`src/rtl/aha_tlx_training_ctrl.sv`:
```
// aha_tlx_training_ctrl
// ---------------------------------------------------------------------------
// TLX link training controller, SIB clock domain. Software programs a
// pattern and a beat count over AHB-Lite, then writes START. The block takes
// the forward payload channel (TRAIN_ACTIVE), streams the training sequence
// on TRAIN_T*, and checks the looped-back reverse stream beat by beat. It
// reports PASS / FAIL / TMO, a mismatch count and an RX beat count, and it
// raises an optional level interrupt.
//
// Optional feature macro: AHA_TLX_TRAIN_PRBS_EN
//   defined   : beat data is a 40-bit Fibonacci LFSR (x^40+x^38+x^21+x^19+1)
//               seeded from PATTERN (0 is replaced by 1), one LFSR per side.
//   undefined : beat i carries PATTERN + i (mod 2^40).
//
// Ports
//   TLX_SIB_CLK, TLX_SIB_RESETn : clock, synchronous active-low reset
//   TLX_H*                      : AHB-Lite slave, zero wait states, OKAY only
//   TRAIN_ACTIVE                : high while the FSM is ACTIVE
//   TRAIN_TVALID/TREADY/TDATA   : training TX stream, 40-bit beats
//   TRAIN_RX_TVALID/TREADY/TDATA: reverse stream, bits [39:0] are checked
//   TRAIN_IRQ                   : level interrupt, cleared by a STATUS write
//
// Register map (word offsets): 0x00 CTRL {IRQ_EN[8], ABORT[1], START[0]},
// 0x04 PATLO, 0x08 PATHI, 0x0C LENGTH, 0x10 TIMEOUT, 0x14 STATUS
// {BUSY[7], TMO[6], FAIL[5], PASS[4], state[1:0]}, 0x18 ERRCNT, 0x1C RXCNT.
//
// Handshake: a beat transfers on a rising clock edge where VALID and READY
// are both high; a source holds DATA stable while VALID is high and READY is
// low, and never withdraws VALID before the transfer.
// ---------------------------------------------------------------------------
module aha_tlx_training_ctrl #(
    parameter int LEN_W = 16
) (
    input  logic        TLX_SIB_CLK,
    input  logic        TLX_SIB_RESETn,
    input  logic        TLX_HSELx,
    input  logic        TLX_HREADY,
    input  logic        TLX_HWRITE,
    input  logic [1:0]  TLX_HTRANS,
    input  logic [2:0]  TLX_HSIZE,
    input  logic [31:0] TLX_HADDR,
    input  logic [31:0] TLX_HWDATA,
    output logic [31:0] TLX_HRDATA,
    output logic        TLX_HREADYOUT,
    output logic        TLX_HRESP,
    output logic        TRAIN_ACTIVE,
    output logic        TRAIN_TVALID,
    input  logic        TRAIN_TREADY,
    output logic [39:0] TRAIN_TDATA,
    input  logic        TRAIN_RX_TVALID,
    output logic        TRAIN_RX_TREADY,
    input  logic [79:0] TRAIN_RX_TDATA,
    output logic        TRAIN_IRQ
);

    typedef enum logic [1:0] {
        ST_IDLE   = 2'd0,
        ST_ACTIVE = 2'd1,
        ST_DONE   = 2'd2
    } state_t;

    state_t             state, state_next;

    logic               dp_valid, dp_write;
    logic [2:0]         dp_addr;
    logic               irq_en, irq_r;
    logic [39:0]        pattern;
    logic [LEN_W-1:0]   length, timeout, errcnt, tx_idx, rx_idx, tmo_cnt;
    logic               pass_r, fail_r, tmo_r;

    logic               addr_phase, wr_en, start_req, abort_req, cfg_wr;
    logic               is_active, start_go, tx_fire, rx_fire, rx_mismatch;
    logic               all_done, tmo_hit, finish_ok;
    logic [LEN_W-1:0]   tx_idx_n, rx_idx_n, errcnt_n;
    logic [39:0]        tx_beat, rx_beat;
    logic [31:0]        rdata;

    // Bits of the bus and reverse stream that carry nothing for this block.
    logic unused_ok;
    assign unused_ok = ^{TLX_HSIZE, TLX_HADDR[31:5], TLX_HADDR[1:0], TRAIN_RX_TDATA[79:40]};

    // ---------------- AHB-Lite decode ----------------
    assign addr_phase = TLX_HSELx & TLX_HREADY & TLX_HTRANS[1];
    assign wr_en      = dp_valid & dp_write;
    assign start_req  = wr_en && (dp_addr == 3'd0) && TLX_HWDATA[0];
    assign abort_req  = wr_en && (dp_addr == 3'd0) && TLX_HWDATA[1];
    // Sequence configuration is frozen while a run is in progress.
    assign cfg_wr     = wr_en && (state != ST_ACTIVE);

    // ---------------- datapath ----------------
    assign is_active   = (state == ST_ACTIVE);
    assign start_go    = (state == ST_IDLE) && start_req;
    assign TRAIN_TVALID = is_active && (tx_idx < length);
    assign tx_fire     = TRAIN_TVALID && TRAIN_TREADY;
    // RX is always ready; beats outside a run or past LENGTH are dropped.
    assign rx_fire     = is_active && TRAIN_RX_TVALID && (rx_idx < length);
    assign rx_mismatch = rx_fire && (TRAIN_RX_TDATA[39:0] != rx_beat);
    assign errcnt_n    = (rx_mismatch && (errcnt != '1)) ? errcnt + LEN_W'(1) : errcnt;
    assign tx_idx_n    = tx_fire ? tx_idx + LEN_W'(1) : tx_idx;
    assign rx_idx_n    = rx_fire ? rx_idx + LEN_W'(1) : rx_idx;
    // Completion looks at this cycle's transfers so a final beat landing in
    // the timeout cycle is credited as completion, not timeout.
    assign all_done    = (tx_idx_n == length) && (rx_idx_n == length);
    // tmo_cnt counts idle ACTIVE cycles already spent; TIMEOUT cycles without
    // an accepted beat are allowed, then DONE follows.
    assign tmo_hit     = (timeout != '0) && !rx_fire && ((tmo_cnt + LEN_W'(1)) == timeout);
    assign finish_ok   = is_active && !abort_req && (all_done || tmo_hit);

`ifdef AHA_TLX_TRAIN_PRBS_EN
    function automatic logic [39:0] lfsr_step(input logic [39:0] s);
        return {s[38:0], s[39] ^ s[37] ^ s[20] ^ s[18]};
    endfunction

    logic [39:0] tx_lfsr, rx_lfsr, lfsr_seed;
    assign lfsr_seed = (pattern == 40'd0) ? 40'd1 : pattern;

    always_ff @(posedge TLX_SIB_CLK) begin
        if (!TLX_SIB_RESETn) begin
            tx_lfsr <= '0;
            rx_lfsr <= '0;
        end else if (start_go) begin
            tx_lfsr <= lfsr_seed;
            rx_lfsr <= lfsr_seed;
        end else begin
            if (tx_fire) tx_lfsr <= lfsr_step(tx_lfsr);
            if (rx_fire) rx_lfsr <= lfsr_step(rx_lfsr);
        end
    end

    assign tx_beat = tx_lfsr;
    assign rx_beat = rx_lfsr;
`else
    assign tx_beat = pattern + 40'(tx_idx);
    assign rx_beat = pattern + 40'(rx_idx);
`endif

    // ---------------- FSM ----------------
    always_ff @(posedge TLX_SIB_CLK) begin
        if (!TLX_SIB_RESETn) state <= ST_IDLE;
        else                 state <= state_next;
    end

    always_comb begin
        state_next = state;
        case (state)
            ST_IDLE:   if (start_req) state_next = ST_ACTIVE;
            ST_ACTIVE: begin
                if (abort_req)                state_next = ST_IDLE;
                else if (all_done || tmo_hit) state_next = ST_DONE;
            end
            ST_DONE:   state_next = ST_IDLE;
            default:   state_next = ST_IDLE;
        endcase
    end

    // ---------------- registers ----------------
    always_ff @(posedge TLX_SIB_CLK) begin
        if (!TLX_SIB_RESETn) begin
            dp_valid <= 1'b0;
            dp_write <= 1'b0;
            dp_addr  <= '0;
            irq_en   <= 1'b0;
            irq_r    <= 1'b0;
            pattern  <= '0;
            length   <= '0;
            timeout  <= '0;
            errcnt   <= '0;
            tx_idx   <= '0;
            rx_idx   <= '0;
            tmo_cnt  <= '0;
            pass_r   <= 1'b0;
            fail_r   <= 1'b0;
            tmo_r    <= 1'b0;
        end else begin
            dp_valid <= addr_phase;
            if (addr_phase) begin
                dp_write <= TLX_HWRITE;
                dp_addr  <= TLX_HADDR[4:2];
            end

            if (wr_en && (dp_addr == 3'd0)) irq_en <= TLX_HWDATA[8];
            if (cfg_wr) begin
                case (dp_addr)
                    3'd1:    pattern[31:0]  <= TLX_HWDATA;
                    3'd2:    pattern[39:32] <= TLX_HWDATA[7:0];
                    3'd3:    length         <= TLX_HWDATA[LEN_W-1:0];
                    3'd4:    timeout        <= TLX_HWDATA[LEN_W-1:0];
                    default: ;
                endcase
            end

            if (start_go) begin
                pass_r  <= 1'b0;
                fail_r  <= 1'b0;
                tmo_r   <= 1'b0;
                errcnt  <= '0;
                tx_idx  <= '0;
                rx_idx  <= '0;
                tmo_cnt <= '0;
            end else if (is_active) begin
                tx_idx  <= tx_idx_n;
                rx_idx  <= rx_idx_n;
                errcnt  <= errcnt_n;
                tmo_cnt <= rx_fire ? '0 : tmo_cnt + LEN_W'(1);
                if (abort_req) begin
                    fail_r <= 1'b1;
                end else if (all_done) begin
                    pass_r <= (errcnt_n == '0);
                    fail_r <= (errcnt_n != '0);
                end else if (tmo_hit) begin
                    fail_r <= 1'b1;
                    tmo_r  <= 1'b1;
                end
            end

            // A new completion outranks a simultaneous clear.
            if (finish_ok && irq_en)                irq_r <= 1'b1;
            else if (wr_en && (dp_addr == 3'd5))    irq_r <= 1'b0;
        end
    end

    // ---------------- read mux and outputs ----------------
    always_comb begin
        rdata = '0;
        case (dp_addr)
            3'd0: rdata[8]   = irq_en;
            3'd1: rdata      = pattern[31:0];
            3'd2: rdata[7:0] = pattern[39:32];
            3'd3: rdata      = 32'(length);
            3'd4: rdata      = 32'(timeout);
            3'd5: rdata[7:0] = {is_active, tmo_r, fail_r, pass_r, 2'b00, state};
            3'd6: rdata      = 32'(errcnt);
            3'd7: rdata      = 32'(rx_idx);
            default: rdata   = '0;
        endcase
    end

    assign TLX_HRDATA      = rdata;
    assign TLX_HREADYOUT   = 1'b1;
    assign TLX_HRESP       = 1'b0;
    assign TRAIN_ACTIVE    = is_active;
    assign TRAIN_TDATA     = tx_beat;
    assign TRAIN_RX_TREADY = 1'b1;
    assign TRAIN_IRQ       = irq_r;

endmodule

```
`config.mk`:
```
export PLATFORM = asap7
export DESIGN_NAME = aha_tlx_training_ctrl
export DESIGN_NICKNAME = d
export VERILOG_FILES = /design/src/rtl/aha_tlx_training_ctrl.sv
export SDC_FILE = /design/constraint.sdc
export NUM_CORES = 1
export LEC_CHECK = 0
export BUFFER_PORTS_ARGS = -buffer_cell BUFx2_ASAP7_75t_R
export CAP_MARGIN = 20
export CORE_MARGIN = 1.5
export CORE_UTILIZATION = 64
export CORNER = TC
export CTS_BUF_LIST = BUFx4_ASAP7_75t_R BUFx8_ASAP7_75t_R
export DETAILED_ROUTE_END_ITERATION = 8
export HOLD_SLACK_MARGIN = 15.0
export PLACE_DENSITY_LB_ADDON = 0.25
export SYNTH_ARGS = -nofsm -noshare
export SYNTH_HDL_FRONTEND = slang
export SYNTH_SLANG_ARGS = --single-unit
```
`constraint.sdc`:
```
# times in ps, capacitances in fF
create_clock -name TLX_SIB_CLK -period 1660 [get_ports TLX_SIB_CLK]
set_input_delay 249 -clock TLX_SIB_CLK [delete_from_list [all_inputs] [get_ports TLX_SIB_CLK]]
set_output_delay 249 -clock TLX_SIB_CLK [all_outputs]
set_load 1 [all_outputs]
```
# Word level (Yosys, flattened, before mapping)
# Cells that the tools add are included.
# Widths: inputs -> output; s select.
[op_classes]
n_addsub = 6
multipliers = 0
div = 0
order_cmp = 2
n_eq_ne = 16
shifts = 0
muxes = 16
n_bitwise = 6
reduce_logical = 37
[ops]
columns = ["cell", "n"]
rows = [
  ["$pmux 23 s5", 1],
  ["$add 40x16->40", 2],
  ["$add 16x1->16 const B", 4],
  ["$mux 16", 4],
  ["$pmux 8 s7", 1],
  ["$eq 16x16->1", 3],
  ["$ne 40x40->1", 1],
  ["$lt 16x16->1", 2],
  ["$reduce_bool 16->1", 2],
  ["$logic_and 1x1->1", 18],
  ["$logic_not 16->1", 1],
  ["$ne 16x16->1 const B", 1],
  ["$eq 3x3->1 const B", 4],
  ["$reduce_and 2->1", 6],
  ["$eq 3x2->1 const B", 2],
  ["$mux 2", 3],
  ["$pmux 1 s6", 1],
  ["$mux 1", 5],
  ["$pmux 2 s2", 1],
  ["$reduce_and 4->1", 1],
  ["$and 1x1->1", 3],
  ["$eq 3x1->1 const B", 1],
  ["$logic_not 3->1", 1],
  ["$ne 3x2->1 const B", 1],
  ["other kinds (11)", 14],
]
[totals]
register_bits = 148
latch_bits = 0
mem_bits_rw = 0
rom_bits = 0
in_bits = 156
output_inout_bits = 78
mem_count = 0

# Logic depth before layout (Yosys ltp)
[depth]
word_depth = 10
mapped_depth = 20
mapped_depth_nobuf = 19

# Worst setup path before layout
# OpenSTA, ideal clock, no wires.
[synth_timing]
path_kind = "reg2out"
from = "register tx_idx[1]"
to = "output TRAIN_TDATA[30]"
arrival_time_ps = 579.8
t_required_ps = 1411.0
path_slack_ps = 831.2
path_stages_with_launch = 20
n_path_buf = 0
cell_sequence = "DFFHQNx1 -> INVx1 -> FAx1 -> INVx1 -> FAx1 -> INVx1 -> FAx1 -> MAJx2 -> MAJx2 -> OAI21x1 -> AO31x2 -> AO31x2 -> AOI22x1 -> OA22x2 -> MAJx2 -> MAJx2 -> OR3x1 -> OR3x1 -> NOR2x1 -> XNOR2x2"
[synth_via]
elab_chain_cells = 1
[synth_rtl]
columns = ["element", "line_no", "source"]
rows = [
  ["from (decl)", "68", "logic [LEN_W-1:0] length, timeout, errcnt, tx_idx, rx_idx, tmo_cnt;"],
  ["from (signal assigned)", "201", "tx_idx <= tx_idx_n;"],
  ["$add 40x16->40", "133", "assign tx_beat = pattern + 40'(tx_idx);"],
  ["to (decl)", "49", "output logic [39:0] TRAIN_TDATA,"],
]
# Every way passes these cells.

# Worst setup path after layout
[layout_timing]
from = "register pattern[0]"
to = "output TRAIN_TDATA[30]"
[layout_via]
elab_chain_cells = 1
[layout_rtl]
columns = ["element", "line_no", "source"]
rows = [
  ["from (decl)", "67", "logic [39:0] pattern;"],
  ["from (signal assigned)", "164", "pattern <= '0;"],
  ["from (signal assigned)", "184", "3'd1: pattern[31:0] <= TLX_HWDATA;"],
  ["$add 40x16->40", "133", ""],
]
# Every way passes these cells.

==> results.json <==
{
  "synth-seq-cells": 148,
  "tritoncts": "done",
  "fin_skew_ps": 7.13,
  "crit_start": "pattern[0]",
  "grt_start_max_net_pins": 82,
  "cp_data_required_time_ps": 1411,
  "ys_top_cells_by_count": "DFFHQNx1 (148), NAND2x1 (143), XNOR2x2 (131), BUFx2 (117), INVx1 (113)",
  "p_leak_nw": 219,
  "r2r_slack_ps": 879,
  "syn_area_um2": 203,
  "startpoint_type": "flip-flop",
  "wirelength_um": 5270,
  "clock-sinks": 148,
  "critPathCaptureType": "primary output",
  "synth-main-ff-cell": "DFFHQNx1",
  "setup_viol": 0,
  "post-route-period-util_pct": 61.4,
  "wl_per_cell_um": 2.84,
  "vias": 16300,
  "cp.arrival_ps": 770,
  "final_nets": 1874,
  "place_ws_ps": 733,
  "synth_top_area_cell": "DFFHQNx1",
  "avgSynthCellArea_um2": 0.122,
  "rr_worst_depth": 15,
  "ant_nets": 0,
  "vias_per_cell": 8.77,
  "cts_hold_buf": 0,
  "fp.dieH_um": 20.8,
  "r2r-end": "fail_r",
  "hold_viol_final": 0,
  "first_global_vias": 14300,
  "core_um2": 312,
  "dpl.cell_count": 1825,
  "synth_cells": 1664,
  "fin_setup_tns_ps": 0,
  "finalNonFillerCells": 1857,
  "grtUsageTotal_pct": 14.3,
  "timing.fmax_ghz": 0.981,
  "io_buffers": 157,
  "floorplan.initialDensity_pct": 65.0,
  "post-route-drc-count": 0,
  "clockRootBuffer": "BUFx4",
  "rsz0062_at_grt": "false",
  "crit_end": "TRAIN_TDATA[30]",
  "final-max-slew-violation-count": 0,
  "clk_latency_ps": 83,
  "num_rows": 65,
  "htree_levels": 4,
  "cp_max_fo": 14,
  "layout_setup_ws_ps": 641,
  "ys_types": 46,
  "cts.repair.resized": 0,
  "power.density_mw_per_mm2": 1010,
  "area_growth_pct": 5.57,
  "finish.utilization_pct": 68.6,
  "drt_pre_antenna_iters": 4,
  "synth.area.top_cells": "DFFHQNx1 (21%), XNOR2x2 (10%), OA211x2 (6.4%)",
  "dpl.hpwl_um": 4080,
  "period_needed_ps": 1019,
  "run_status": "finished, final reports clean",
  "n_antenna_cell": 0,
  "tightest_slew_ps": 291,
  "clk_pin_slew_worst_paths_ps": 20,
  "cts_buffer_depth": 2,
  "slew_headroom_pct": 9.00,
  "async_flop_share_pct": 0,
  "post-cts-setup-buffers": 0,
  "synth_top_cell_area_share_pct": 21.3,
  "die_x_um": 20.8,
  "pin_count": 234,
  "overflow": 0,
  "yosysWarnings": 1,
  "place_congestion": 0.626,
  "worstHoldPathType": "reg2reg",
  "cts_buffers": 17,
  "yosysMostFrequentCell": "DFFHQNx1",
  "drive_gt1_share_pct": 44.7,
  "drt_iter0_drc": 405,
  "ir_drop_mv": 0.615,
  "regToRegStartpoint": "rx_idx[1]",
  "grt_pass1_wl_um": 7880,
  "cap_violations": 0,
  "die-area_um2": 432,
  "ys_seq_area_share_pct": 21.3,
  "path_class": "reg2out",
  "hold_ws_ps": 56.4
}
-- metal layers --
layer	share of wire [%]	global-route usage, %	vias to the layer above	wire length [um]
M1	-	-	5971	-
M3	48	28.9	1462	2560
M4	14	4.55	165	743
M7	0	0	-	0
M6	0.057	0	0	3
M5	3.0	3.20	4	156
M2	34	32.7	8678	1810
-- logic make-up (layout without fill, tap and decap cells) --
group                    count (synthesis)  in the layout  synth area share [%]
flip-flops                             148            148                  21.3
XOR/XNOR                               204            204                  16.2
buffers and inverters                  243            305                  7.47
other                                    2              3                0.0432
adder cells (fa/ha/maj)                 27             27                  1.89
AND/OR/NAND/NOR                        631            631                  29.0
AO/OA/AOI/OAI                          409            409                  24.1
-- critical path, cell delays in order, from the launching register on --
cell and delay, ps:
DFFHQNx1 91, NOR2x1 28, FAx1 23, INVx1 19, FAx1 26, INVx1 21, FAx1 28, MAJx2 37
MAJx2 33, OAI21x1 22, AO31x2 29, AO31x2 27, AOI22x1 13, OA22x2 32, MAJx2 30, MAJx2 47
OR3x1 57, OR3x1 42, NOR2x1 14, XNOR2x2 37, BUFx2 20
-- how the worst min path moves through the flow --
stage	start	end	slack, ps	cells after the start
2_1_floorplan	tmo_r	tmo_r	54	1
3_3_place_gp	tmo_r	tmo_r	56	1
3_5_place_dp	tmo_r	tmo_r	56	1
4_1_cts	tmo_r	tmo_r	56	1
5_1_grt	tmo_r	tmo_r	58	1
6_report	tmo_r	tmo_r	56	1
-- power breakdown --
group	switching, mW	internal, mW	total, mW	leakage [nW]
Clock	0.0497	0.0416	0.0913	6.28
Combinational	0.00855	0.00858	0.0173	180
Sequential	0.00107	0.105	0.106	32.4
-- layout by cell type, fill, tap and decap left out, types with 4 or more instances in the layout --
master,synthesis,routed
OR5x1,28,28
MAJx2,23,23
AO32x1,5,5
AOI22x1,8,8
OR2x2,46,46
DFFHQNx1,148,148
OR3x1,69,69
AO22x1,10,10
OA21x2,65,65
BUFx8,0,17
OA22x2,26,26
AOI21x1,20,20
INVx1,113,113
OA211x2,112,112
XOR2x2,68,68
AND5x1,14,14
NAND3x1,6,6
XNOR2x1,5,5
NOR3x1,9,9
FAx1,4,4
XNOR2x2,131,131
NAND2x1,143,143
BUFx2,117,157
OA222x2,14,14
AND3x1,60,60
OR4x1,50,50
NOR2x1,91,91
AND2x2,83,83
AOI211x1,8,8
AND4x1,31,31
OAI22x1,15,15
AO21x1,74,74
AO221x1,8,8
OAI21x1,32,32
-- per-stage QoR --
step           instance area (um^2)  power [mW]
2_1_floorplan                   203       0.123
3_3_place_gp                    208       0.128
3_5_place_dp                    208       0.128
4_1_cts                         214       0.215
5_1_grt                         214       0.219
6_report                        214       0.215
-- sequential cells by signal, indices dropped and copies added, names as in the netlist, 2 cells and up --
name and count:
pattern 40, errcnt 16, length 16, rx_idx 16
timeout 16, tmo_cnt 16, tx_idx 16, dp_addr 3
state 2
-- area by class of cell --
| type | count | area, um^2 |
|---|---|---|
| well taps | 130 | 3.79 |
| tie cells | 3 | 0.131 |
| fillers | 1708 | 97.8 |
| flip-flops and latches | 148 | 43.2 |
| multi-input cells | 1271 | 144 |
| inverters | 113 | 4.94 |
| repair buffers | 160 | 11.7 |
| clock buffers | 18 | 3.08 |
| clock inverters | 14 | 2.86 |
Power figures use the tool's default switching activity.
